<file path="config.mk">
export PLATFORM = ihp-sg13g2
export DESIGN_NAME = id_hazard_ctrl_flat
export DESIGN_NICKNAME = d
export VERILOG_FILES = /design/src/rtl/pipe_pkg.sv /design/src/rtl/id_hazard_ctrl_if.sv /design/src/rtl/hazard_match.sv /design/src/rtl/id_hazard_ctrl.sv /design/src/flat_wrapper.sv
export SDC_FILE = /design/constraint.sdc
export NUM_CORES = 1
export LEC_CHECK = 0
export BUFFER_PORTS_ARGS = -buffer_cell sg13g2_buf_2
export CORE_ASPECT_RATIO = 1.25
export CORE_MARGIN = 20
export CORE_UTILIZATION = 45
export DETAILED_ROUTE_END_ITERATION = 10
export PLACE_DENSITY = 0.66
export SYNTH_ARGS = -nofsm -noshare
export SYNTH_HDL_FRONTEND = slang
export SYNTH_HIERARCHICAL = 1
export SYNTH_SLANG_ARGS = --single-unit
</file>
<file path="constraint.sdc">
create_clock -name clk -period 4.5 [get_ports clk]
set_input_delay 0.675 -clock clk [delete_from_list [all_inputs] [get_ports clk]]
set_output_delay 0.675 -clock clk [all_outputs]
set_load 0.005 [all_outputs]
</file>
<file path="src/rtl/pipe_pkg.sv">
// Shared types for the decode-stage hazard controller.
// Optional feature macro: ID_FORWARD_EN (EX-stage operand forwarding).
package pipe_pkg;

  // Architectural zero register; never a real dependency
  localparam logic [4:0] REG_ZERO = 5'd0;

  // EX operand source; named after where the producer sits once the consumer is in EX
  typedef enum logic [1:0] {
    FWD_RF  = 2'b00,
    FWD_MEM = 2'b01,
    FWD_WB  = 2'b10,
    FWD_RET = 2'b11
  } fwd_sel_e;

  // Shadow of one in-flight instruction's destination state
  typedef struct packed {
    logic       valid;
    logic [4:0] rd;
    logic       reg_write;
    logic       mem_read;
  } hz_slot_t;

  localparam hz_slot_t SLOT_EMPTY = '{valid: 1'b0, rd: REG_ZERO, reg_write: 1'b0, mem_read: 1'b0};

  // True when the slot holds a live writer of register src
  function automatic logic slot_hit(hz_slot_t slot, logic [4:0] src);
    return slot.valid && slot.reg_write && (slot.rd == src);
  endfunction

endpackage

</file>
<file path="src/rtl/id_hazard_ctrl_if.sv">
// Decode-stage hazard interface: instruction fields in, pipeline controls out.
// master = pipeline/decode side, slave = hazard controller.
interface id_hazard_ctrl_if #(
  parameter int STALL_CNT_W = 32
);

  // Decoding instruction and pipeline context
  logic                   id_valid;
  logic [4:0]             id_rs1;
  logic [4:0]             id_rs2;
  logic                   id_uses_rs1;
  logic                   id_uses_rs2;
  logic [4:0]             id_rd;
  logic                   id_reg_write;
  logic                   id_mem_read;
  logic                   ex_branch_taken;
  logic                   ext_stall;

  // Front-end sequencing and forwarding
  logic                   stall_id;
  logic                   bubble_ex;
  logic                   flush_if_id;
  logic [1:0]             fwd_a;
  logic [1:0]             fwd_b;
  logic [STALL_CNT_W-1:0] stall_cycles;

  modport master (
    output id_valid, id_rs1, id_rs2, id_uses_rs1, id_uses_rs2,
    output id_rd, id_reg_write, id_mem_read, ex_branch_taken, ext_stall,
    input  stall_id, bubble_ex, flush_if_id, fwd_a, fwd_b, stall_cycles
  );

  modport slave (
    input  id_valid, id_rs1, id_rs2, id_uses_rs1, id_uses_rs2,
    input  id_rd, id_reg_write, id_mem_read, ex_branch_taken, ext_stall,
    output stall_id, bubble_ex, flush_if_id, fwd_a, fwd_b, stall_cycles
  );

endinterface

</file>
<file path="src/rtl/hazard_match.sv">
// Compares one decode source register against the EX/MEM/WB shadow slots.
// hits is ordered {wb, mem, ex}; fwd_sel picks the youngest matching producer.
module hazard_match
  import pipe_pkg::*;
(
  input  logic       id_valid,
  input  logic [4:0] src,
  input  logic       uses,
  input  hz_slot_t   ex_slot,
  input  hz_slot_t   mem_slot,
  input  hz_slot_t   wb_slot,
  output logic [2:0] hits,
  output fwd_sel_e   fwd_sel
);

  logic src_live;
  logic unused_mem_read;

  // x0 and unread operands can never depend on anything
  assign src_live = id_valid && uses && (src != REG_ZERO);

  // Load flags are judged by the parent, not here
  assign unused_mem_read = ^{ex_slot.mem_read, mem_slot.mem_read, wb_slot.mem_read};

  // Per-slot dependency check
  always_comb begin
    hits[0] = src_live && slot_hit(ex_slot, src);
    hits[1] = src_live && slot_hit(mem_slot, src);
    hits[2] = src_live && slot_hit(wb_slot, src);
  end

  // Youngest producer holds the freshest value, so it wins
  always_comb begin
    fwd_sel = FWD_RF;
    if (hits[0]) begin
      fwd_sel = FWD_MEM;
    end else if (hits[1]) begin
      fwd_sel = FWD_WB;
    end else if (hits[2]) begin
      fwd_sel = FWD_RET;
    end
  end

endmodule

</file>
<file path="src/rtl/id_hazard_ctrl.sv">
// Decode-stage hazard controller for the 5-stage RV32 pipeline.
// Tracks destination state of EX/MEM/WB, raises stall/bubble/flush and,
// when ID_FORWARD_EN is defined, registers per-operand forwarding selects.
// Without ID_FORWARD_EN any in-flight producer stalls and fwd_a/fwd_b read 00.
module id_hazard_ctrl
  import pipe_pkg::*;
#(
  parameter int STALL_CNT_W = 32
) (
  input  logic             clk,
  input  logic             reset,
  id_hazard_ctrl_if.slave  hz
);

  localparam logic [STALL_CNT_W-1:0] CNT_ONE = STALL_CNT_W'(1);
  localparam logic [STALL_CNT_W-1:0] CNT_MAX = '1;

  hz_slot_t               ex_slot_reg;
  hz_slot_t               mem_slot_reg;
  hz_slot_t               wb_slot_reg;
  hz_slot_t               ex_slot_next;
  logic [STALL_CNT_W-1:0] stall_cycles_reg;

  logic [4:0]             src_idx   [2];
  logic                   src_uses  [2];
  logic [2:0]             src_hits  [2];
  fwd_sel_e               src_sel   [2];
  logic [1:0]             src_hazard;

  logic                   hazard;
  logic                   advance;
  logic                   cnt_inc;
  logic                   stall_id;
  logic                   bubble_ex;
  logic                   flush_if_id;

  assign src_idx[0]  = hz.id_rs1;
  assign src_idx[1]  = hz.id_rs2;
  assign src_uses[0] = hz.id_uses_rs1;
  assign src_uses[1] = hz.id_uses_rs2;

  // One comparator per source operand
  genvar gi;
  generate
    for (gi = 0; gi < 2; gi++) begin : g_opnd
      hazard_match u_match (
        .id_valid (hz.id_valid),
        .src      (src_idx[gi]),
        .uses     (src_uses[gi]),
        .ex_slot  (ex_slot_reg),
        .mem_slot (mem_slot_reg),
        .wb_slot  (wb_slot_reg),
        .hits     (src_hits[gi]),
        .fwd_sel  (src_sel[gi])
      );
`ifdef ID_FORWARD_EN
      // Only a load still in EX cannot be forwarded in time
      assign src_hazard[gi] = |(src_hits[gi] & {2'b00, ex_slot_reg.mem_read});
`else
      // No bypass: wait until the producer has left WB
      assign src_hazard[gi] = |src_hits[gi];
`endif
    end
  endgenerate

  assign hazard  = |src_hazard;
  assign advance = !hz.ext_stall;

  // Front-end control: external freeze, then redirect, then hazard
  always_comb begin
    stall_id    = 1'b0;
    bubble_ex   = 1'b0;
    flush_if_id = 1'b0;
    if (hz.ext_stall) begin
      stall_id = 1'b1;
    end else if (hz.ex_branch_taken) begin
      flush_if_id = 1'b1;
      bubble_ex   = 1'b1;
    end else if (hazard) begin
      stall_id  = 1'b1;
      bubble_ex = 1'b1;
    end
  end

  // What enters EX on an advance: the decoding instruction or a bubble
  always_comb begin
    ex_slot_next = SLOT_EMPTY;
    if (!bubble_ex) begin
      ex_slot_next.valid     = hz.id_valid;
      ex_slot_next.rd        = hz.id_rd;
      ex_slot_next.reg_write = hz.id_reg_write;
      ex_slot_next.mem_read  = hz.id_mem_read;
    end
  end

  // Shadow slots shift together and freeze under ext_stall
  always_ff @(posedge clk) begin
    if (reset) begin
      ex_slot_reg  <= SLOT_EMPTY;
      mem_slot_reg <= SLOT_EMPTY;
      wb_slot_reg  <= SLOT_EMPTY;
    end else if (advance) begin
      wb_slot_reg  <= mem_slot_reg;
      mem_slot_reg <= ex_slot_reg;
      ex_slot_reg  <= ex_slot_next;
    end
  end

  // A hazard cycle is one where ID is held and a bubble is inserted
  assign cnt_inc = advance && !hz.ex_branch_taken && hazard;

  // Saturating hazard-stall counter
  always_ff @(posedge clk) begin
    if (reset) begin
      stall_cycles_reg <= '0;
    end else if (cnt_inc && (stall_cycles_reg != CNT_MAX)) begin
      stall_cycles_reg <= stall_cycles_reg + CNT_ONE;
    end
  end

  assign hz.stall_id     = stall_id;
  assign hz.bubble_ex    = bubble_ex;
  assign hz.flush_if_id  = flush_if_id;
  assign hz.stall_cycles = stall_cycles_reg;

`ifdef ID_FORWARD_EN
  fwd_sel_e fwd_a_reg;
  fwd_sel_e fwd_b_reg;

  // Selects travel with the instruction into EX; a bubble reads the regfile
  always_ff @(posedge clk) begin
    if (reset) begin
      fwd_a_reg <= FWD_RF;
      fwd_b_reg <= FWD_RF;
    end else if (advance) begin
      fwd_a_reg <= bubble_ex ? FWD_RF : src_sel[0];
      fwd_b_reg <= bubble_ex ? FWD_RF : src_sel[1];
    end
  end

  assign hz.fwd_a = fwd_a_reg;
  assign hz.fwd_b = fwd_b_reg;
`else
  logic unused_fwd_sel;

  // Operands always come from the regfile in this build
  assign unused_fwd_sel = ^{src_sel[0], src_sel[1]};
  assign hz.fwd_a       = FWD_RF;
  assign hz.fwd_b       = FWD_RF;
`endif

endmodule

</file>
<file path="src/flat_wrapper.sv">
// flat-port wrapper written by rule: the top's interface ports become plain ports
module id_hazard_ctrl_flat import pipe_pkg::*;
#(
  parameter int STALL_CNT_W = 32
)
  (clk, reset, hz_id_valid, hz_id_rs1, hz_id_rs2, hz_id_uses_rs1, hz_id_uses_rs2, hz_id_rd, hz_id_reg_write, hz_id_mem_read, hz_ex_branch_taken, hz_ext_stall, hz_stall_id, hz_bubble_ex, hz_flush_if_id, hz_fwd_a, hz_fwd_b, hz_stall_cycles);
  id_hazard_ctrl_if #(.STALL_CNT_W(STALL_CNT_W)) hz_i ();
  input  logic clk;
  input  logic reset;
  input wire logic [$bits(hz_i.id_valid)-1:0] hz_id_valid;
  input wire logic [$bits(hz_i.id_rs1)-1:0] hz_id_rs1;
  input wire logic [$bits(hz_i.id_rs2)-1:0] hz_id_rs2;
  input wire logic [$bits(hz_i.id_uses_rs1)-1:0] hz_id_uses_rs1;
  input wire logic [$bits(hz_i.id_uses_rs2)-1:0] hz_id_uses_rs2;
  input wire logic [$bits(hz_i.id_rd)-1:0] hz_id_rd;
  input wire logic [$bits(hz_i.id_reg_write)-1:0] hz_id_reg_write;
  input wire logic [$bits(hz_i.id_mem_read)-1:0] hz_id_mem_read;
  input wire logic [$bits(hz_i.ex_branch_taken)-1:0] hz_ex_branch_taken;
  input wire logic [$bits(hz_i.ext_stall)-1:0] hz_ext_stall;
  output wire logic [$bits(hz_i.stall_id)-1:0] hz_stall_id;
  output wire logic [$bits(hz_i.bubble_ex)-1:0] hz_bubble_ex;
  output wire logic [$bits(hz_i.flush_if_id)-1:0] hz_flush_if_id;
  output wire logic [$bits(hz_i.fwd_a)-1:0] hz_fwd_a;
  output wire logic [$bits(hz_i.fwd_b)-1:0] hz_fwd_b;
  output wire logic [$bits(hz_i.stall_cycles)-1:0] hz_stall_cycles;
  assign hz_i.id_valid = hz_id_valid;
  assign hz_i.id_rs1 = hz_id_rs1;
  assign hz_i.id_rs2 = hz_id_rs2;
  assign hz_i.id_uses_rs1 = hz_id_uses_rs1;
  assign hz_i.id_uses_rs2 = hz_id_uses_rs2;
  assign hz_i.id_rd = hz_id_rd;
  assign hz_i.id_reg_write = hz_id_reg_write;
  assign hz_i.id_mem_read = hz_id_mem_read;
  assign hz_i.ex_branch_taken = hz_ex_branch_taken;
  assign hz_i.ext_stall = hz_ext_stall;
  assign hz_stall_id = hz_i.stall_id;
  assign hz_bubble_ex = hz_i.bubble_ex;
  assign hz_flush_if_id = hz_i.flush_if_id;
  assign hz_fwd_a = hz_i.fwd_a;
  assign hz_fwd_b = hz_i.fwd_b;
  assign hz_stall_cycles = hz_i.stall_cycles;
  id_hazard_ctrl #(.STALL_CNT_W(STALL_CNT_W)) u_core (.clk(clk), .reset(reset), .hz(hz_i));
endmodule
</file>
<file path="ihp-sg13g2_excerpts/config.mk">
# Some lines of ihp-sg13g2/config.mk
# A value set with ?= is a default, which the design's own settings replace.
export DONT_USE_CELLS += \
sg13g2_lgcp_1 \
sg13g2_sighold \
sg13g2_slgcp_1 \
sg13g2_dfrbp_2
export IO_PLACER_V ?= Metal2
export IO_PLACER_H ?= Metal3
export CORE_MARGIN ?= 17.5
export PLACE_DENSITY ?= 0.65
export MIN_ROUTING_LAYER    ?= Metal2
export MAX_ROUTING_LAYER    ?= Metal5
</file>
<file path="ihp-sg13g2_excerpts/tech.lef">
# Some lines of ihp-sg13g2/lef/sg13g2_tech.lef
LAYER Metal2
  TYPE ROUTING ;
  DIRECTION VERTICAL ;
  PITCH 0.48 ;
  WIDTH 0.20 ;
END Metal2
LAYER Metal3
  TYPE ROUTING ;
  DIRECTION HORIZONTAL ;
  PITCH 0.42 ;
  WIDTH 0.20 ;
END Metal3
LAYER Metal4
  TYPE ROUTING ;
  DIRECTION VERTICAL ;
  PITCH 0.48 ;
  WIDTH 0.20 ;
END Metal4
LAYER Metal5
  TYPE ROUTING ;
  DIRECTION HORIZONTAL ;
  PITCH 0.42 ;
  WIDTH 0.20 ;
END Metal5
# Some lines of ihp-sg13g2/lef/sg13g2_stdcell.lef
SITE CoreSite
  CLASS CORE ;
  SIZE 0.48 BY 3.78 ;
END CoreSite
</file>
<file path="ihp-sg13g2_excerpts/setRC.tcl">
# Some lines of ihp-sg13g2/setRC.tcl
# kohm/um and pF/um, for estimates until the routed wires are extracted.
set_layer_rc -layer Metal2 -resistance 2.53519E-03 -capacitance 1.69121E-04
set_layer_rc -layer Metal3 -resistance 1.54329E-03 -capacitance 1.82832E-04
set_layer_rc -layer Metal4 -resistance 6.31424E-04 -capacitance 1.66454E-04
set_layer_rc -layer Metal5 -resistance 6.84051E-04 -capacitance 8.57431E-05
set_wire_rc -signal -resistance 2.07259E-03 -capacitance 1.73072E-04
set_wire_rc -clock -resistance 2.48603E-03 -capacitance 1.44812E-04
</file>
<file path="ihp-sg13g2_excerpts/cells.lib">
/* Excerpt of the cell library that the flow read, with its values unchanged. Cells: for some kinds
   of gate, the type with the most instances after synthesis (run 1). Some cells of the worst setup
   path after synthesis (run 1) are included. Some of that path's arcs have their delay table, in
   full. The other tables are samples, cut to their first index points. Other cells, attributes and
   tables are omitted. */
/* ihp-sg13g2/lib/sg13g2_stdcell_typ_1p20V_25C.lib */
library (sg13g2_stdcell_typ_1p20V_25C) {
  delay_model : table_lookup;
  capacitive_load_unit (1,pf);
  leakage_power_unit : "1pW";
  time_unit : "1ns";
  voltage_unit : "1V";
  input_threshold_pct_fall : 50;
  input_threshold_pct_rise : 50;
  nom_temperature : 25;
  nom_voltage : 1.2;
  output_threshold_pct_fall : 50;
  output_threshold_pct_rise : 50;
  slew_lower_threshold_pct_fall : 20;
  slew_lower_threshold_pct_rise : 20;
  slew_upper_threshold_pct_fall : 80;
  slew_upper_threshold_pct_rise : 80;
  operating_conditions (sg13g2_stdcell_typ_1p20V_25C) {
    process : 1;
    temperature : 25;
    voltage : 1.2;
  }
  power_lut_template (POWER_7x7ds1) {
    variable_1 : input_transition_time;
    variable_2 : total_output_net_capacitance;
  }
  lu_table_template (TIMING_DELAY_7x7ds1) {
    variable_1 : input_net_transition;
    variable_2 : total_output_net_capacitance;
  }
  power_lut_template (passive_POWER_7x1ds1) {
    variable_1 : input_transition_time;
  }
  cell (sg13g2_a21oi_1) {
    area : 9.072;
    cell_leakage_power : 114.477;
    pin (Y) {
      direction : "output";
      function : "!((A1*A2)+B1)";
      max_capacitance : 0.3;
      timing () {
        related_pin : "A2";
        timing_sense : negative_unate;
        timing_type : combinational;
        cell_fall (TIMING_DELAY_7x7ds1) {
          index_1 ("0.0186, 0.0966, 0.174, 0.3294, 0.6408, 1.263, 2.5074");
          index_2 ("0.001, 0.0234, 0.039, 0.0648, 0.108, 0.18, 0.3");
          values ( \
            "0.0437264, 0.138243, 0.202253, 0.307777, 0.484323, 0.777835, 1.26719", \
            "0.0725252, 0.175583, 0.240124, 0.345771, 0.522307, 0.816419, 1.30523", \
            "0.0914559, 0.207923, 0.275062, 0.381905, 0.558629, 0.85247, 1.34211", \
            "0.117786, 0.261257, 0.336195, 0.449849, 0.629933, 0.924408, 1.41415", \
            "0.153592, 0.344823, 0.436272, 0.566693, 0.762833, 1.06775, 1.55973", \
            "0.200996, 0.46861, 0.587389, 0.752247, 0.983912, 1.32493, 1.84301", \
            "0.265774, 0.637842, 0.805929, 1.027, 1.32473, 1.73945, 2.33171" \
          );
        }
      }
      internal_power () {
        related_pin : "B1";
        rise_power (POWER_7x7ds1) {
          index_1 ("0.0186, 0.0966, 0.174");
          index_2 ("0.001, 0.0234");
          values ( \
            "0.00220478, 0.00264468", \
            "0.00214634, 0.00240001", \
            "0.00229774, 0.00232475" \
          );
        }
      }
    }
    pin (A1) {
      direction : "input";
      capacitance : 0.00301392;
    }
    pin (A2) {
      direction : "input";
      capacitance : 0.00304949;
    }
    pin (B1) {
      direction : "input";
      capacitance : 0.00287829;
    }
  }
  cell (sg13g2_dfrbpq_1) {
    area : 48.9888;
    cell_leakage_power : 510.516;
    pin (Q) {
      direction : "output";
      function : "IQ";
      max_capacitance : 0.3;
    }
    pin (CLK) {
      direction : "input";
      capacitance : 0.00276968;
      internal_power () {
        rise_power (passive_POWER_7x1ds1) {
          index_1 ("0.0186, 0.0966");
          values ( \
            "0.0110468, 0.0106605" \
          );
        }
      }
    }
    pin (D) {
      direction : "input";
      capacitance : 0.00141962;
    }
    pin (RESET_B) {
      direction : "input";
      capacitance : 0.00508666;
    }
    ff (IQ,IQN) {
      clear : "RESET_B'";
      clocked_on : "CLK";
      next_state : "D";
    }
  }
  cell (sg13g2_inv_1) {
    area : 5.4432;
    pin (Y) {
      direction : "output";
      function : "!(A)";
      max_capacitance : 0.3;
      timing () {
        related_pin : "A";
        timing_sense : negative_unate;
        timing_type : combinational;
        cell_fall (TIMING_DELAY_7x7ds1) {
          index_1 ("0.0186, 0.0966, 0.174, 0.3294, 0.6408, 1.263, 2.5074");
          index_2 ("0.001, 0.0234, 0.039, 0.0648, 0.108, 0.18, 0.3");
          values ( \
            "0.0198838, 0.0721482, 0.106608, 0.163526, 0.258838, 0.417664, 0.68239", \
            "0.0396842, 0.11785, 0.155482, 0.21366, 0.309006, 0.467732, 0.732414", \
            "0.0504068, 0.151895, 0.196172, 0.259858, 0.357974, 0.517016, 0.781368", \
            "0.0639681, 0.20284, 0.259958, 0.33725, 0.447722, 0.613551, 0.87889", \
            "0.0825663, 0.278092, 0.355484, 0.457674, 0.59548, 0.788178, 1.07181", \
            "0.10692, 0.382434, 0.493138, 0.633677, 0.820791, 1.06594, 1.40599", \
            "0.138582, 0.518518, 0.678865, 0.883179, 1.1421, 1.4823, 1.92415" \
          );
        }
      }
    }
    pin (A) {
      direction : "input";
      capacitance : 0.00286745;
    }
  }
  cell (sg13g2_nand2_1) {
    area : 7.2576;
    cell_leakage_power : 81.2456;
    pin (Y) {
      direction : "output";
      function : "!(A*B)";
      max_capacitance : 0.3;
    }
    pin (A) {
      direction : "input";
      capacitance : 0.00288593;
    }
    pin (B) {
      direction : "input";
      capacitance : 0.00297812;
    }
  }
  cell (sg13g2_nor4_1) {
    area : 10.8864;
    pin (Y) {
      direction : "output";
      function : "!(A+B+C+D)";
      max_capacitance : 0.3;
      timing () {
        related_pin : "A";
        timing_sense : negative_unate;
        timing_type : combinational;
        cell_rise (TIMING_DELAY_7x7ds1) {
          index_1 ("0.0186, 0.0966, 0.174, 0.3294, 0.6408, 1.263, 2.5074");
          index_2 ("0.001, 0.0234, 0.039, 0.0648, 0.108, 0.18, 0.3");
          values ( \
            "0.11587, 0.382602, 0.56597, 0.868755, 1.37557, 2.22015, 3.62772", \
            "0.141161, 0.408673, 0.592505, 0.895954, 1.40331, 2.24826, 3.6561", \
            "0.158012, 0.427982, 0.612178, 0.915749, 1.42368, 2.26837, 3.67606", \
            "0.18102, 0.462158, 0.646941, 0.950795, 1.46273, 2.30383, 3.71338", \
            "0.208862, 0.519243, 0.710474, 1.01744, 1.52613, 2.37165, 3.78028", \
            "0.236476, 0.607658, 0.814623, 1.13724, 1.65633, 2.50466, 3.91235", \
            "0.267911, 0.735866, 0.97832, 1.33281, 1.88841, 2.76148, 4.1777" \
          );
        }
      }
    }
    pin (A) {
      direction : "input";
      capacitance : 0.00298675;
    }
    pin (B) {
      direction : "input";
      capacitance : 0.003003;
    }
    pin (C) {
      direction : "input";
      capacitance : 0.00297233;
    }
    pin (D) {
      direction : "input";
      capacitance : 0.00283259;
    }
  }
}
</file>
Yosys cells after proc, flatten, opt, wreduce, memory -nomap -nowiden

Index checks and enable logic that the tools add are counted.
Widths: inputs -> output; s select.

$add $sub $neg: 1
Eq/ne operators: 7
Multiplexer cells: 8
Reductions and logical operators: 27

Operators with widths:

| operator              | number |
|---|---|
| $add 32x1->32 const B | 1 |
| $ne 32x32->1 const B  | 1 |
| $eq 5x5->1            | 6 |
| $logic_and 1x1->1     | 22 |
| $reduce_bool 5->1     | 2 |
| $mux 8                | 1 |
| $mux 1                | 7 |
| $reduce_or 6->1       | 1 |
| $logic_not 1->1       | 2 |

Register bits: 53
Input port bits: 24
Logic and storage cells: 53

Depth between registers and ports, before layout

Gate-level depths: netlist (run 1).

Depth in word-level cells: 8
Mapped depth: 11
Depth with buffers taken out: 9

Modules after synthesis

The synthesis (run 1) kept the hierarchy.

Modules (own cells, without submodules):

| module         | times used | cells each | area an instance (µm²) | seq. area each (µm²) |
|---|---|---|---|---|
| id_hazard_ctrl | 1          | 323        | 5246.9                 | 2743.4 |
| hazard_match   | 2          | 33         | 388.3                  | 0.0 |

Worst setup path after synthesis (run 1)

No wires, ideal clock.

Kind: input-to-output
From: input hz_id_rs2[2]
To: output hz_bubble_ex
Data arrival time: 1.533 ns
Path slack: 2.292 ns
Cell stages on the path: 7
Cells stage by stage: nor4_1 -> a21oi_1 -> nand4_1 -> inv_1 -> nor4_1 -> and2_1 -> a21oi_1

RTL lines:

| element     | line               | text |
|---|---|---|
| from (decl) | flat_wrapper.sv:12 | `input wire logic [$bits(hz_i.id_rs2)-1:0] hz_id_rs2;` |
| to (decl)   | flat_wrapper.sv:21 | `output wire logic [$bits(hz_i.bubble_ex)-1:0] hz_bubble_ex;` |

Cells and area after synthesis (run 1), for the excerpt's cell types

Cells by type:

| library cell                  | number | area (µm²) |
|---|---|---|
| dfrbpq_1                      | 56     | 2743.4 |
| nand2_1                       | 48     | 348.4 |
| a21oi_1                       | 44     | 399.2 |
| inv_1                         | 19     | 103.4 |
| nor4_1                        | 15     | 163.3 |
| types not in the excerpt (28) | 207    | 2265.9 |
| all cells                     | 389    | 6023.5 |

Worst setup path after synthesis (run 1), arc by arc

No wires, ideal clock.

Kind: input-to-output
Arrival at the input port: 0.6750 ns

Arc by arc:

| library cell | pins    | transitions  | slew at the input (ns) | fanout | load capacitance (pF) | cell delay (ns) | output arrival (ns) |
|---|---|---|---|---|---|---|---|
| nor4_1       | A -> Y  | fall -> rise | 0.0000                 | 1      | 0.0031                | 0.1348          | 0.8098 |
| a21oi_1      | A2 -> Y | rise -> fall | 0.1144                 | 3      | 0.0085                | 0.1125          | 0.9223 |
| nand4_1      | A -> Y  | fall -> rise | 0.0777                 | 3      | 0.0094                | 0.0752          | 0.9975 |
| inv_1        | A -> Y  | rise -> fall | 0.0658                 | 1      | 0.0030                | 0.0380          | 1.0355 |
| nor4_1       | A -> Y  | fall -> rise | 0.0251                 | 3      | 0.0116                | 0.2444          | 1.2798 |
| and2_1       | B -> X  | rise -> rise | 0.2525                 | 4      | 0.0122                | 0.1741          | 1.4540 |
| a21oi_1      | A2 -> Y | rise -> fall | 0.0661                 | 1      | 0.0050                | 0.0791          | 1.5330 |

Data arrival time: 1.5330 ns
Data required time: 3.8250 ns
Path slack: 2.2920 ns

==> metrics.txt, run 1 <==
GP Congestion 0.500; fmax 386 MHz; PD cells 128 mW/mm^2; CTS Hold Bufs 0; Nets 515; drt pass-1 iters 4; cell family with most CP delay simple AND/OR/NAND/NOR gates; YS warnings 6; WL final 11.3 mm; status finished clean; Starting Density 47.4%; CP peak stage delay approximately 0.32 ns; max-fanout violation count 0; Clock Skews 0.00560 ns; Clock Path Buffers 2; Reg clk slew, reported paths 0.05 ns; DR iter-0 viols roughly 130; dpl hpwl 9.02 mm; Rel. slew slack 84.0%; Final Cycle Share 57.5%; die area between 0.02 and 0.025 sq mm; Post-route DRC 0; core area 0.0122 sq mm; Final Hold Fails 0; placed cell areas 0.00662 sq mm; CTS Buf Count 9; first-pass GRT wire length 18.2 mm; share of cells above drive strength 1 15.0%; vias in the first global route approximately 2900; Slew Limit Fails 0; RSZ-0062 raised after global routing no; syn avg cell area 15.4 sq um; remaining antenna violation count 0; post-CTS setup buffer count 0; cells after synthesis 374; Worst Path Buf+Inv 3; cts repair resizes 0; gr ovfl total 0; Area Overhead vs Synth 17.2%; # Taps 0; Hold Crit Class flip-flop to flip-flop; Worst Path Arrival 1.91 ns; die width between 100 and 150 um; vias about 2900; Port-buffer cells 57; Setup crit end kind primary output; max FFs per register 32; critical path startpoint category primary input; Worst-Margin Slew 0.402 ns; Final WS setup between 1.5 and 2 ns; CP required about 3.8 ns; Num Clock Sinks 53; Setup WS pre-CTS 1.92 ns; FILL cells between 700 and 800; clock latency on the worst-skew pair 0.24 ns; cell row count 32; setup TNS 0 ns; root buf cell buf_4; number of vias per cell approximately 6; drt wl/cell 23.0 um; H-tree levels 3; worst-path maximum fanout 4; Top Ports 63; final instance area 0.00677 sq mm; CTS tree built; initial antenna violation count 0; LEAKAGE 357 nW; synthesized area 0.00578 sq mm; Final Power ~0.87 mW; Vert. Die Dim 167 um; crit path cell chain buf_2, nor4_1, a21oi_1, nand4_1, inv_1, nor4_1, and2_1, a21oi_1, buf_2; ant diodes 0; post-layout min period 2.59 ns; critical path class primary input to primary output; VDD IR max 1380 uV; largest net degree at the start of global routing 9; max-cap violations 0; Setup Viol. Count Final 0; slowest CP cell nor4_1; GRT Total Usage 6.74%
==> worst reg2reg max path: stages (launching register included) <==
cell	delay, ns
dfrbpq_1	0.25
xor2_1	0.12
nor4_1	0.23
nand4_1	0.15
inv_1	0.05
nor4_1	0.08
a21o_1	0.17
buf_1	0.15
nor3_2	0.28
nand4_1	0.20
mux2_1	0.16
==> per-layer routing <==
metal | share of wire [%] | global-route usage, % | wire length (um) | up-vias
Metal5 | 0 | 0 | 0 | -
Metal4 | 2.1 | 0 | 235 | 0
Metal3 | 41 | 9.63 | 4610 | 43
Metal2 | 57 | 18.3 | 6440 | 1305
Metal1 | - | - | - | 1525
==> power breakdown <==
group          internal (mW)  total (mW)  switching (mW)
sequential             0.639       0.642         0.00324
combinational         0.0174      0.0453          0.0278
clock                 0.0759       0.181           0.104
==> cell usage in the layout, fill, tap and decap left out, drive strengths merged <==
| master | count |
|---|---|
| dfrbpq | 53 |
| buf | 83 |
| nand2 | 44 |
| or2 | 1 |
| mux2 | 8 |
| a22oi | 7 |
| a21oi | 41 |
| nor3 | 12 |
| nand3 | 8 |
| a21o | 1 |
| xor2 | 24 |
| and4 | 7 |
| nand3b | 1 |
| nor2b | 11 |
| nand2b | 1 |
| a221oi | 2 |
| nor4 | 18 |
| nand4 | 19 |
| o21ai | 16 |
| and2 | 10 |
| nor2 | 25 |
| tielo | 4 |
| or3 | 12 |
| tiehi | 53 |
| inv | 22 |
| xnor2 | 6 |
| and3 | 3 |
==> per-stage QoR <==
step	hold WS (ns)	instances	utilization, %
6_report	0.311	492	55.5
3_3_place_gp	0.299	480	54.3
2_1_floorplan	0.281	429	-
5_1_grt	0.346	492	55.5
4_1_cts	0.317	492	55.5
3_5_place_dp	0.302	480	54.3
==> path summary, 6_finish.rpt <==
kind         cells after the start  slack [ns]                                     from                                 endpoint
min                              2        0.31  u_core/hz.stall_cycles[25]$_SDFFE_PP0P_  u_core/hz.stall_cycles[25]$_SDFFE_PP0P_
min reg2reg                      2        0.31  u_core/hz.stall_cycles[25]$_SDFFE_PP0P_  u_core/hz.stall_cycles[25]$_SDFFE_PP0P_
max reg2reg                     10        2.56      u_core/mem_slot_reg[6]$_SDFFE_PP0N_  u_core/hz.stall_cycles[23]$_SDFFE_PP0P_
max                              9        1.91                             hz_id_rs1[2]                             hz_bubble_ex
==> area by class of cell <==
type / count / area, sq um / area share (%)
tie cells: 57 / 414 / 6.11
repair buffers: 74 / 640 / 9.46
inverters: 19 / 103 / 1.53
clock inverters: 3 / 16.3 / 0.241
clock buffers: 9 / 131 / 1.93
multi-input cells: 277 / 2870 / 42.4
flip-flops and latches: 53 / 2600 / 38.3
(Power assumes the default switching activity.)
==> run 2, diff against run 1 <==
--- a/config.mk
+++ b/config.mk
@@ -10,7 +10,7 @@
 export CORE_MARGIN = 20
 export CORE_UTILIZATION = 45
 export DETAILED_ROUTE_END_ITERATION = 10
-export PLACE_DENSITY = 0.66
+export PLACE_DENSITY = 0.68
 export SYNTH_ARGS = -nofsm -noshare
 export SYNTH_HDL_FRONTEND = slang
 export SYNTH_HIERARCHICAL = 1
==> constraint.sdc (replaced) <==
create_clock -name clk -period 2.15 [get_ports clk]
set_input_delay 0.3225 -clock clk [delete_from_list [all_inputs] [get_ports clk]]
set_output_delay 0.3225 -clock clk [all_outputs]
set_load 0.005 [all_outputs]
==> metrics.txt, run 2 (same netlist as run 1, synthesis figures left out) <==
status finished clean; cts repair resizes 0 (unchanged); Port-buffer cells 57 (unchanged); DR iter-0 viols 170 (+28%); RSZ-0062 raised after global routing no; WL final 11.6 mm (+2.6%); largest net degree at the start of global routing 9 (unchanged); root buf cell buf_4; ant diodes 0 (unchanged); area occupied by multi-input gates 0.00287 sq mm (unchanged); Worst Path Buf+Inv 3 (unchanged); CP Launch Point hz_id_rs1[2]; critical path class primary input to primary output; post-CTS setup buffer count 0 (unchanged); die area 0.0236 sq mm (unchanged); Num Clock Sinks 53 (unchanged); initial antenna violation count 0 (unchanged); vias in the first global route 2857 (-1.7%); R2R Path Start u_core/ex_slot_reg[6]$_SDFFE_PP0N_; most frequent cells in the layout 58 x buf_2, 53 x dfrbpq_1, 53 x tiehi; # Taps 0 (unchanged); placed insts 484 (+0.83%); r2r setup slk 0.33 ns (-2.23 ns); LEAKAGE 357 nW (about the same); Register Area 0.00260 sq mm (unchanged); cell row count 32 (unchanged); critical path startpoint category primary input; CTS Buf Count 9 (unchanged); share of cells above drive strength 1 15.1% (+0.080 points); max-cap violations 0 (unchanged); Metal2 Wirelength 6.42 mm (-0.37%); Area Overhead vs Synth 17.8%; Vert. Die Dim 167 um (unchanged); drt pass-1 iters 4 (unchanged); Reg clk slew, reported paths 0.05 ns (about the same); CTS Hold Bufs 0 (unchanged); crit path cell chain buf_2, nor4_1, a21oi_1, nand4_1, inv_1, nor4_1, and2_1, a21oi_1, buf_2; CTS tree built; drt wl/cell 23.4 um (+1.8%); Nets 519 (+0.78%); final non-filler cell total 496 (+0.81%); slowest CP cell nor4_1; dpl hpwl 9.25 mm (+2.6%); Setup WS pre-CTS 0.138 ns (-1.78 ns); placed cell areas 0.00666 sq mm (+0.47%); Top Ports 63 (unchanged); Final Power 1.81 mW (+110%); WHS Endpoint u_core/ex_slot_reg[1]$_SDFFE_PP0N_; H-tree levels 3 (unchanged); Final Cycle Share around 90%; CP required 1.83 ns (-2.00 ns); Clock Skews 0.00689 ns (+0.00129 ns); Worst Path Arrival 1.61 ns (-0.30 ns); setup TNS 0 ns (unchanged); PD cells 266 mW/mm^2 (+110%); first-pass GRT wire length 18.1 mm (-0.59%); number of vias per cell 5.80 (-0.67%); VDD IR max 7600 uV (+450%); Setup Viol. Count Final 0 (unchanged); cell family with most CP delay simple AND/OR/NAND/NOR gates; Setup crit end kind primary output; worst hold slack 0.280 ns (-0.0310 ns); max FFs per register 32 (unchanged); FILL cells 697 (-2.1%); Metal4 wire length 335 um (+43%); Hold Crit Class primary input to flip-flop; GRT Total Usage 6.74% (unchanged); fmax 516 MHz; most common cell after layout, fill and taps aside buf_2; R2R cell count 9 (-1); max-fanout violation count 0 (unchanged); Final Hold Fails 0 (unchanged); GP Congestion 0.515 (+3.1%); Final WS setup 0.214 ns (-1.70 ns); Slew Limit Fails 0 (unchanged); die width 141 um (unchanged); Rel. slew slack 81.2% (-2.7 points); Starting Density 47.4% (unchanged); CP peak stage delay 0.37 ns (+0.05 ns); clock latency on the worst-skew pair 0.24 ns (about the same); vias 2877 (+0.14%); post-layout min period 1.94 ns; hold path start hz_id_reg_write; reg2reg end u_core/hz.stall_cycles[23]$_SDFFE_PP0P_; final instance area 0.00680 sq mm (+0.46%); Crit path depth 9 (unchanged); final core occ 55.8% (+0.25 points); Clock Path Buffers 2 (unchanged); core area 0.0122 sq mm (unchanged); DR WL Metal3 4.83 mm (+4.7%); gr ovfl total 0 (unchanged); remaining antenna violation count 0 (unchanged); worst-path maximum fanout 4 (unchanged); Worst-Margin Slew 0.470 ns (+0.0681 ns); WHS Path Cells 3 (+1); Post-route DRC 0 (unchanged)
==> run 2: cell types whose count changed in the layout (fill, tap and decap cells not counted) <==
| cell | change |
|---|---|
| buf_1 | +3 |
| buf_2 | +1 |
==> run 2: routing by layer <==
| metal | up-vias | track usage [%] | part of all wire (%) |
|---|---|---|---|
| Metal2 | 1279 | 18.3 | 55 |
| Metal3 | 61 | 9.62 | 42 |
| Metal1 | 1537 | - | - |
| Metal5 | - | 0 | 0 |
| Metal4 | 0 | 0 | 2.9 |
==> run 2: worst max-delay path by stage <==
stage,to
final,hz_bubble_ex
after global routing,hz_bubble_ex
after CTS,hz_bubble_ex
after detailed placement,u_core/hz.stall_cycles[20]$_SDFFE_PP0P_
after global placement,u_core/hz.stall_cycles[20]$_SDFFE_PP0P_
after floorplan,u_core/hz.stall_cycles[20]$_SDFFE_PP0P_
==> run 2: power breakdown <==
group          internal (mW)  switching (mW)
registers               1.34         0.00690
logic                 0.0364          0.0584
clock network          0.159           0.211
==> run 2: layout make-up <==
cell class / instances / area share [%]
inverters: 19 / 1.52
clock buffers: 9 / 1.92
multi-input cells: 277 / 42.2
tie cells: 57 / 6.08
flip-flops and latches: 53 / 38.2
repair buffers: 78 / 9.87
clock inverters: 3 / 0.240
==> run 2: tightest hold or removal path, delay by kind of cell <==
kind / cells / cell delay (ns)
AOI/OAI and AO/OA: 1 / 0.07
buffers and inverters: 1 / 0.06
and+or+nand+nor: 1 / 0.04
